**config.mk**
```make
export PLATFORM = asap7
export DESIGN_NAME = ddr3_bus_test_master
export DESIGN_NICKNAME = d
export VERILOG_FILES = /design/src/rtl/ddr3_bus_pkg.sv /design/src/rtl/ddr3_bus_test_master.sv
export SDC_FILE = /design/constraint.sdc
export NUM_CORES = 1
export LEC_CHECK = 0
export BUFFER_PORTS_ARGS = -buffer_cell BUFx3_ASAP7_75t_R
export CORE_MARGIN = 2
export CORE_UTILIZATION = 45
export CORNER = TC
export DETAILED_ROUTE_END_ITERATION = 12
export PLACE_DENSITY = 0.86
export SLEW_MARGIN = 20
export SYNTH_ARGS = -nofsm -noshare
export SYNTH_HDL_FRONTEND = slang
export SYNTH_SLANG_ARGS = --single-unit
export TNS_END_PERCENT = 20
```
**constraint.sdc**
```tcl
# times in ps, capacitances in fF
create_clock -name BUS_CLK -period 520 [get_ports BUS_CLK]
set_input_delay 26 -clock BUS_CLK [delete_from_list [all_inputs] [get_ports BUS_CLK]]
set_output_delay 26 -clock BUS_CLK [all_outputs]
set_load 1 [all_outputs]
```
**src/rtl/ddr3_bus_pkg.sv**
```systemverilog
`default_nettype none
// ============================================================================
// Module      : ddr3_bus_pkg
// Description : Shared widths and FSM state encoding for the DDR3 user-port
//               bus (test master and slave_ddr3).
// Revision    : 1.0 - initial release
// ============================================================================
package ddr3_bus_pkg;

  localparam int BUS_ADDR_W = 28;
  localparam int BUS_DATA_W = 32;
  localparam int BUS_LEN_W  = 8;

  // Test sequence: address write, data write, address read, data read.
  typedef enum logic [2:0] {
    ST_IDLE = 3'd0,
    ST_WA   = 3'd1,
    ST_WD   = 3'd2,
    ST_RA   = 3'd3,
    ST_RD   = 3'd4
  } bus_state_e;

endpackage : ddr3_bus_pkg
`default_nettype wire

```
**src/rtl/ddr3_bus_test_master.sv**
```systemverilog
`default_nettype none
// ============================================================================
// Module      : ddr3_bus_test_master
// Description : Writes one incrementing-pattern burst to the slave_ddr3 user
//               port, reads it back and counts data/protocol mismatches.
// Revision    : 1.0 - initial release
// ============================================================================
module ddr3_bus_test_master
  import ddr3_bus_pkg::*;
#(
  parameter logic [31:0] SEED  = 32'h0000_0000,
  parameter int          ERR_W = 16
) (
  input  logic                  BUS_CLK,
  input  logic                  BUS_RST,
  input  logic                  start,
  input  logic [BUS_ADDR_W-1:0] base_addr,
  input  logic [BUS_LEN_W-1:0]  burst_len,
  output logic                  busy,
  output logic                  done,
  output logic                  pass,
  output logic [ERR_W-1:0]      err_cnt,
  output logic [BUS_ADDR_W-1:0] WR_ADDR,
  output logic [BUS_LEN_W-1:0]  WR_LEN,
  output logic                  WR_ADDR_VALID,
  input  logic                  WR_ADDR_READY,
  output logic [BUS_DATA_W-1:0] WR_DATA,
  output logic [3:0]            WR_STRB,
  output logic                  WR_DATA_VALID,
  input  logic                  WR_DATA_READY,
  output logic                  WR_DATA_LAST,
  output logic [BUS_ADDR_W-1:0] RD_ADDR,
  output logic [BUS_LEN_W-1:0]  RD_LEN,
  output logic                  RD_ADDR_VALID,
  input  logic                  RD_ADDR_READY,
  input  logic [BUS_DATA_W-1:0] RD_DATA,
  input  logic                  RD_DATA_LAST,
  output logic                  RD_DATA_READY,
  input  logic                  RD_DATA_VALID
);

  localparam logic [ERR_W-1:0] c_ERR_ONE = {{(ERR_W-1){1'b0}}, 1'b1};
  localparam int               c_PAD_W   = BUS_DATA_W - BUS_LEN_W;

  bus_state_e            r_state;
  bus_state_e            w_state_next;
  logic [BUS_ADDR_W-1:0] r_addr;
  logic [BUS_LEN_W-1:0]  r_len;
  logic [BUS_LEN_W-1:0]  r_wb;
  logic [BUS_LEN_W-1:0]  r_rb;
  logic [ERR_W-1:0]      r_err;
  logic                  r_pass;
  logic                  r_done;

  logic                  w_start_acc;
  logic                  w_wa_hs;
  logic                  w_wd_hs;
  logic                  w_ra_hs;
  logic                  w_rd_hs;
  logic [BUS_DATA_W-1:0] w_rd_exp;
  logic                  w_beat_err;
  logic [ERR_W-1:0]      w_err_next;

  // Handshakes: each VALID/READY owned by this side is a pure decode of the
  // state, so it can only fall when the state leaves on a completed beat.
  assign w_start_acc = (r_state == ST_IDLE) && start;
  assign w_wa_hs     = (r_state == ST_WA) && WR_ADDR_READY;
  assign w_wd_hs     = (r_state == ST_WD) && WR_DATA_READY;
  assign w_ra_hs     = (r_state == ST_RA) && RD_ADDR_READY;
  assign w_rd_hs     = (r_state == ST_RD) && RD_DATA_VALID;

  // Checker: a beat is bad on wrong data or on LAST in the wrong place.
  assign w_rd_exp   = SEED + {{c_PAD_W{1'b0}}, r_rb};
  assign w_beat_err = (RD_DATA != w_rd_exp) || (RD_DATA_LAST != (r_rb == r_len));
  assign w_err_next = (w_beat_err && !(&r_err)) ? (r_err + c_ERR_ONE) : r_err;

  // State register.
  always_ff @(posedge BUS_CLK) begin
    if (BUS_RST) begin
      r_state <= ST_IDLE;
    end else begin
      r_state <= w_state_next;
    end
  end

  // Next-state decode; an early RD_DATA_LAST still ends the readback.
  always_comb begin
    w_state_next = r_state;
    case (r_state)
      ST_IDLE: if (start)                      w_state_next = ST_WA;
      ST_WA:   if (w_wa_hs)                    w_state_next = ST_WD;
      ST_WD:   if (w_wd_hs && WR_DATA_LAST)    w_state_next = ST_RA;
      ST_RA:   if (w_ra_hs)                    w_state_next = ST_RD;
      ST_RD:   if (w_rd_hs && RD_DATA_LAST)    w_state_next = ST_IDLE;
      default:                                 w_state_next = ST_IDLE;
    endcase
  end

  // Burst parameters, beat counters and result registers.
  always_ff @(posedge BUS_CLK) begin
    if (BUS_RST) begin
      r_addr <= '0;
      r_len  <= '0;
      r_wb   <= '0;
      r_rb   <= '0;
      r_err  <= '0;
      r_pass <= 1'b0;
      r_done <= 1'b0;
    end else begin
      r_done <= 1'b0;
      if (w_start_acc) begin
        r_addr <= base_addr;
        r_len  <= burst_len;
        r_wb   <= '0;
        r_rb   <= '0;
        r_err  <= '0;
        r_pass <= 1'b0;
      end
      if (w_wd_hs) begin
        r_wb <= r_wb + 1'b1;
      end
      if (w_rd_hs) begin
        r_err <= w_err_next;
        r_rb  <= r_rb + 1'b1;
        if (RD_DATA_LAST) begin
          r_done <= 1'b1;
          r_pass <= (w_err_next == '0);
        end
      end
    end
  end

  assign busy          = (r_state != ST_IDLE);
  assign done          = r_done;
  assign pass          = r_pass;
  assign err_cnt       = r_err;
  assign WR_ADDR       = r_addr;
  assign WR_LEN        = r_len;
  assign WR_ADDR_VALID = (r_state == ST_WA);
  assign WR_DATA       = SEED + {{c_PAD_W{1'b0}}, r_wb};
  assign WR_STRB       = 4'hF;
  assign WR_DATA_VALID = (r_state == ST_WD);
  assign WR_DATA_LAST  = (r_wb == r_len);
  assign RD_ADDR       = r_addr;
  assign RD_LEN        = r_len;
  assign RD_ADDR_VALID = (r_state == ST_RA);
  assign RD_DATA_READY = (r_state == ST_RD);

endmodule : ddr3_bus_test_master
`default_nettype wire

```
**After elaboration in Yosys (flattened, before gate mapping)**

Cells that the tools add are included.

- Register bits after elaboration: 73
- Input bits: 76

- Add/subtract/negate cells: 3
- Equal/unequal tests: 13
- Muxes and demuxes: 16
- Bitwise gates (word level): 1
- Reductions and logical operators: 18

Operator list:

| kind | number |
|---|---|
| $mux W16 | 3 |
| $ne A32 B8 Y1 | 1 |
| $mux W8 | 3 |
| $add A16 B1 Y16 const B | 1 |
| $add A8 B1 Y8 const B | 2 |
| $eq A8 B8 Y1 | 2 |
| $logic_not A16 Y1 | 1 |
| $reduce_and A16 Y1 | 1 |
| $mux W3 | 5 |
| $pmux W3 S5 | 1 |
| $logic_and A1 B1 Y1 | 8 |
| $ne A2 B1 Y1 const B | 4 |
| $eq A3 B2 Y1 const B | 2 |
| $reduce_and A5 Y1 | 1 |
| $mux W1 | 4 |
| $reduce_bool A2 Y1 | 2 |
| $eq A3 B1 Y1 const B | 1 |
| $eq A3 B3 Y1 const B | 1 |
| $logic_not A3 Y1 | 1 |
| $reduce_bool A3 Y1 | 1 |
| $ne A2 B2 Y1 const B | 1 |
| $reduce_or A2 Y1 | 1 |
| $logic_not A1 Y1 | 1 |
| $logic_or A1 B1 Y1 | 1 |
| 2 further kinds | 2 |

**Logic depth before layout (Yosys ltp)**

Gate-level depths: netlist of the first run.

- Word-level depth: 8
- Depth in mapped cells: 10

**Worst setup path before layout of the first run**

No wires, ideal clock.

- Path type: reg2reg
- From: register r_rb[7]
- To: register r_pass (netlist: pass)
- Setup time: 17.0 ps
- Arrival: 361.0 ps
- Required time: 503.0 ps
- Slack: 142.0 ps
- Stages on the path, launching flop included: 10
- Cells stage by stage: DFFHQNx1 -> XNOR2x2 -> OR4x1 -> OR5x1 -> OR4x2 -> BUFx6f -> AO21x1 -> AOI22x1 -> AND5x1 -> AO21x2

- Word-level cells in the longest chain between the ends: 8
- Elaborated cells on any way between the ends: 9

Ends and longest elaborated chain:

| item | line | RTL |
|---|---|---|
| from (decl) | ddr3_bus_test_master.sv:50 | `logic [BUS_LEN_W-1:0] r_rb;` |
| from (signal assigned) | ddr3_bus_test_master.sv:124 | `r_rb <= r_rb + 1'b1;` |
| $eq A8 B8 Y1 | ddr3_bus_test_master.sv:74 | `assign w_beat_err = (RD_DATA != w_rd_exp) \|\| (RD_DATA_LAST != (r_rb == r_len));` |
| $ne A1 B1 Y1 | ddr3_bus_test_master.sv:74 |  |
| $logic_or A1 B1 Y1 (*) | ddr3_bus_test_master.sv:74 |  |
| $logic_and A1 B1 Y1 (*) | ddr3_bus_test_master.sv:75 | `assign w_err_next = (w_beat_err && !(&r_err)) ? (r_err + c_ERR_ONE) : r_err;` |
| $mux W16 (*) | ddr3_bus_test_master.sv:75 |  |
| $logic_not A16 Y1 (*) | ddr3_bus_test_master.sv:127 | `r_pass <= (w_err_next == '0);` |
| $mux W1 (*) | ddr3_bus_test_master.sv:125 | `if (RD_DATA_LAST) begin` |
| $mux W1 (*) | ddr3_bus_test_master.sv:122 | `if (w_rd_hs) begin` |
| to (signal assigned) | ddr3_bus_test_master.sv:127 |  |
| to (decl) | ddr3_bus_test_master.sv:52 | `logic r_pass;` |

Every way passes the cells marked *; elsewhere a longest branch is shown, timed or not.
A chain may end at the register's enable or synchronous reset.

**Worst setup path in the final report of the first run**

- From: register r_rb[1]
- To: register r_pass (netlist: pass)

The elaborated chain is that of the path after synthesis.

==> flow_summary.json, run 1 <==
{
  "route.m4.wl_um": 267,
  "dieArea_um2": 268,
  "p_per_area_nw_per_um2": 5180,
  "syn_inst": 591,
  "worstPathRequired_ps": 575,
  "cts_resized": 0,
  "drtPass1Iterations": 3,
  "rsz0062_at_grt": "false",
  "netlist.area_leader.share_pct": 30.9,
  "clock-sinks": 73,
  "drt_iter0_markers": 201,
  "tns_ps": 0,
  "yosys_warnings": 1,
  "fin_cells": 812,
  "r2r_cells": 8,
  "yosysMostFrequentCell": "BUFx2",
  "fin_skew_ps": 4.56,
  "arrival_ps": 467,
  "io_pins": 208,
  "slew-limit-headroom_pct": 55.8,
  "multiInputGateArea_um2": 36.7,
  "ctsHoldBuffers": 5,
  "p_leak_nw": 83.4,
  "cts_setup_buffers": 0,
  "clock_latency_ps": 66,
  "endpoint": "pass$_SDFF_PP0_",
  "grt_first_pass_wirelength_mm": 2.76,
  "drtAntennaViolNets": 0,
  "drv_slew": 0,
  "r2r-end": "pass$_SDFF_PP0_",
  "cts_buffers": 9,
  "dr_wl_m3_um": 764,
  "start_util_pct": 46.1,
  "clk_pin_slew_ps": 28,
  "wl_mm": 1.83,
  "die_w_um": 16.4,
  "yosys.area.top_type": "DFFHQNx1",
  "synth_common_cells": "BUFx2, INVx1, DFFHQNx1",
  "vias_per_cell": 6.83,
  "status": "completed",
  "grt_max_degree": 56,
  "dp_hpwl_mm": 1.46,
  "crit_start": "r_rb[1]$_SDFFE_PP0P_",
  "critPathKind": "reg -> reg",
  "whs_ps": 8.45,
  "fmax_mhz": 2430,
  "avgSynthCellArea_um2": 0.117,
  "vias": 5544,
  "layout-drive-gt1-share_pct": 50.4,
  "wirelength_m2_um": 640,
  "track_usage_pct": 8.10,
  "cp_max_fo": 15,
  "setup_viol": 0,
  "coreArea_um2": 150,
  "peakVddDrop_v": 0.00155,
  "synth_async_sr_flop_share_pct": 0,
  "fin_crit_ps": 412,
  "flow.area_growth_from_synthesis_pct": 22.1,
  "period_share_pct": 79.3,
  "synth_ff_type": "DFFHQNx1",
  "clk_path_buf_depth": 2,
  "worstSetupStartpointType": "register",
  "antenna_cells": 0,
  "ys_ff_latch": 73,
  "seqCellArea_um2": 21.3,
  "hold_violations": 0,
  "first_global_vias": 5175,
  "ys_seq_area_share_pct": 30.9,
  "r2r_start": "r_rb[1]$_SDFFE_PP0P_",
  "dp_cells": 791,
  "synthDistinctLibCells": 40,
  "crit_path_end_kind": "register",
  "finalNetCount": 793,
  "die_y_um": 16.4,
  "drc": 0,
  "wl_per_cell_um": 2.25,
  "syn_area_um2": 69.0,
  "overflow": 0,
  "ctsRootBufferMaster": "BUFx4",
  "worstHoldPathType": "in -> reg",
  "htree_levels": 3,
  "worst_pin_slew_ps": 141,
  "rows": 45,
  "tritoncts": "built",
  "port_buffers": 179,
  "synth_area_leaders": "DFFHQNx1, BUFx2, OA211x2",
  "drv_cap": 0,
  "gp_congestion": 0.563,
  "nFillCells": 803,
  "ff2ff_setup_slack_ps": 108
}
==> logic make-up after synthesis <==
logic type | Yosys count | share of synthesized area (%)
XOR/XNOR | 35 | 8.22
flip-flops | 73 | 30.9
AO/OA/AOI/OAI | 128 | 20.8
buffers and inverters | 177 | 15.8
AND/OR/NAND/NOR | 176 | 24.2
other | 2 | 0.127
==> flip-flops by register name, summed over array words and instances, names as in the netlist <==
signal	cells
r_wb	8
RD_ADDR	28
RD_LEN	8
r_rb	8
pass	1
done	1
err_cnt	16
r_state	3
==> worst max-delay path, stage by stage (launching register included) <==
cell,delay (ps)
DFFHQNx1,81
XNOR2x1,34
OR4x1,38
OR5x1,44
OR4x2,70
AND5x1,40
XNOR2x2,32
AND5x2,39
AO21x2,21
==> how the worst min path moves through the flow <==
stage                               end  slack [ps]          start  depth (start not counted)
2_1_floorplan           done$_SDFF_PP0_          29   RD_DATA_LAST                          1
3_3_place_gp            done$_SDFF_PP0_          55   RD_DATA_LAST                          2
3_5_place_dp            done$_SDFF_PP0_          55   RD_DATA_LAST                          2
4_1_cts         r_state[2]$_SDFFE_PP0P_           6  RD_ADDR_READY                          4
5_1_grt        RD_ADDR[12]$_SDFFE_PP0P_           4  base_addr[12]                          3
6_report           r_wb[1]$_SDFFE_PP0P_           8        BUS_RST                          3
==> cells in the final DEF, fill, tap and decap left out, types with 14 or more instances in the layout <==
cell and n:
AND2x2 21, AO21x1 32, AOI21x1 14, BUFx3 181
DFFHQNx1 73, INVx1 79, NAND2x1 19, OA211x2 45
OA21x2 15, OR2x2 41, OR3x1 24, OR4x1 22
TIELOx1 24, XNOR2x2 23
==> area by class of cell <==
cell class / instances / area share, %
multi-input cells: 339 / 43.6
inverters: 80 / 4.17
flip-flops and latches: 73 / 25.3
clock buffers: 10 / 1.61
tie cells: 28 / 1.45
clock inverters: 6 / 1.52
repair buffers: 186 / 19.2
well taps: 90 / 3.12
==> power by group <==
group          leakage [nW]  internal (mW)  switching (mW)
combinational          64.6         0.0689          0.0494
sequential             16.3          0.180         0.00717
clock                  2.61         0.0583          0.0726
total                  83.4          0.307           0.129
==> metal layers <==
metal	track usage [%]	vias up	part of all wire, %
M5	3.82	0	8.6
M3	14.6	435	42
M7	0	-	0
M4	5.29	125	15
M2	16.4	2835	35
M1	-	2149	-
M6	0	0	0
==> stage by stage <==
step	power, mW	utilization, %	worst slack, ps	instance area, um2
after global routing	0.451	56.3	98.2	84.2
final	0.436	56.3	108	84.2
after floorplan	0.274	-	142	70.1
after detailed placement	0.312	54.3	110	81.2
after global placement	0.312	54.3	115	81.2
after CTS	0.439	56.3	108	84.2
No activity file was read; power rests on OpenSTA's default activity.
==> run 2, diff against run 1 <==
==> constraint.sdc (replaced) <==
# times in ps, capacitances in fF
create_clock -name BUS_CLK -period 410 [get_ports BUS_CLK]
set_input_delay 20.5 -clock BUS_CLK [delete_from_list [all_inputs] [get_ports BUS_CLK]]
set_output_delay 20.5 -clock BUS_CLK [all_outputs]
set_load 1 [all_outputs]
==> run 2 against run 1 <==
  * Critical path depth rose by 1
  * Critical endpoint unchanged
  * Register-to-register slack worse by 88 ps
  * Sequential power up 26%
  * Largest cell class unchanged
  * Final area grew 2.0%
  * Count of clock-buffer cells in the layout up 2
  * Cell count increased by 2.2%
  * Clock power rose by 42%
  * Critical path type unchanged
==> flow_summary.json, run 2 (same netlist as run 1, synthesis figures left out) <==
{
  "p_sw_share_pct": 27.7,
  "fin_skew_ps": 5.02,
  "rows": 45,
  "layout-drive-gt1-share_pct": 51.6,
  "io_pins": 208,
  "htree_levels": 3,
  "drv_cap": 0,
  "wl_mm": 1.85,
  "coreArea_um2": 150,
  "drtAntennaViolNets": 0,
  "p_int_uw": 416,
  "combinationalPowerShare_pct": 26.7,
  "cp_max_fo": 10,
  "rsz0062_at_grt": "false",
  "p_seq_share_pct": 41.0,
  "setup_viol": 0,
  "flow.area_growth_from_synthesis_pct": 24.5,
  "overflow": 0,
  "worst_pin_slew_ps": 129,
  "place_area_um2": 82.7,
  "hold_violations": 0,
  "critPathKind": "reg -> reg",
  "die_w_um": 16.4,
  "peakVddDrop_v": 0.00202,
  "most-common-layout-cells": "BUFx3, INVx1, DFFHQNx1",
  "r2r_start": "r_rb[4]$_SDFFE_PP0P_",
  "fin_crit_ps": 390,
  "drt_iter0_markers": 205,
  "final_common_cell": "BUFx3",
  "drtPass1Iterations": 3,
  "nFillCells": 773,
  "wl_per_cell_um": 2.23,
  "clock-sinks": 73,
  "seqCellArea_um2": 21.3,
  "slew-limit-headroom_pct": 59.6,
  "vias_per_cell": 6.77,
  "port_buffers": 179,
  "crit_start": "r_rb[4]$_SDFFE_PP0P_",
  "p_per_area_nw_per_um2": 6700,
  "gp_congestion": 0.585,
  "dieArea_um2": 268,
  "drv_slew": 0,
  "min_from": "BUS_RST",
  "first_global_vias": 5202,
  "clk_pin_slew_ps": 26,
  "largest_reg_flops": 28,
  "arrival_ps": 453,
  "start_util_pct": 46.1,
  "antenna_cells": 0,
  "clock_latency_ps": 66,
  "worstPathRequired_ps": 473,
  "multiInputGateArea_um2": 36.7,
  "p_switching_uw": 160,
  "status": "completed",
  "die_y_um": 16.4,
  "tns_ps": 0,
  "finalNetCount": 811,
  "worstHoldPathType": "in -> reg",
  "power.share.clock_pct": 32.3,
  "cts_buffers": 9,
  "tritoncts": "built",
  "clk_path_buf_depth": 2,
  "drc": 0,
  "p_leak_nw": 87.3,
  "period_share_pct": 95.2,
  "vias": 5615,
  "grt_max_degree": 56,
  "track_usage_pct": 8.18,
  "dp_hpwl_mm": 1.48,
  "fmax_mhz": 2560,
  "crit_path_end_kind": "register",
  "fin_area_um2": 85.9,
  "worstSetupStartpointType": "register",
  "ctsRootBufferMaster": "BUFx4",
  "grt_first_pass_wirelength_mm": 2.79
}
-- run 2: cell type report --
type	count	area share, %
Clock buffer	12	2.22
Multi-Input combinational cell	339	42.8
Sequential cell	73	24.8
Clock inverter	4	0.984
Inverter	80	4.09
Timing Repair Buffer	204	20.7
Tie cell	28	1.43
Tap cell	90	3.05
-- run 2: per-layer routing --
layer  routed length (um)  vias to the layer above  track usage [%]  part of all wire (%)
M5                    163                        0             3.93                   8.8
M6                      0                        0                0                     0
M3                    769                      453             14.5                    42
M1                      -                     2187                -                     -
M2                    620                     2840             16.4                    34
M4                    297                      135             5.66                    16
M7                      0                        -                0                     0
-- run 2: path summary, 6_finish.rpt --
kind	slack, ps	depth (start not counted)	to
min reg2reg	74	2	err_cnt[14]$_SDFFE_PP0P_
max	20	9	pass$_SDFF_PP0_
min	4	3	r_wb[1]$_SDFFE_PP0P_
max reg2reg	20	9	pass$_SDFF_PP0_
-- run 2: repair_timing --
item	in CTS	in global routing
hold buffers	5	1
setup buffers	0	0
endpoints found under the hold margin	19	1
gates resized for setup	0	0
-- run 2: power groups by stage --
stage	Combinational, mW	Sequential, mW	Clock (mW)
2_1_floorplan	0.104	0.244	0
3_3_place_gp	0.152	0.245	0
3_5_place_dp	0.153	0.245	0
4_1_cts	0.155	0.236	0.188
5_1_grt	0.162	0.237	0.195
6_report	0.154	0.236	0.186
-- run 2: per-stage QoR --
stage	power (mW)	setup WS, ps	hold WS (ps)	utilization, %	std cells
after global routing	0.594	11.8	0.257	57.4	830
after detailed placement	0.399	21.5	50.7	55.3	808
final	0.576	19.7	3.79	57.4	830
after global placement	0.398	26.0	53.0	55.3	808
after CTS	0.579	21.1	0.757	57.4	829
after floorplan	0.348	32.0	24.0	-	617
-- run 2: worst max-delay path, cell delays in order (launching register included) --
cell and delay [ps]:
DFFHQNx1 76, XOR2x2 39, OR4x1 41, OA21x2 27, OR4x2 63, BUFx3 33, AO21x1 23, OA211x2 39
AND5x2 24, AO21x2 23
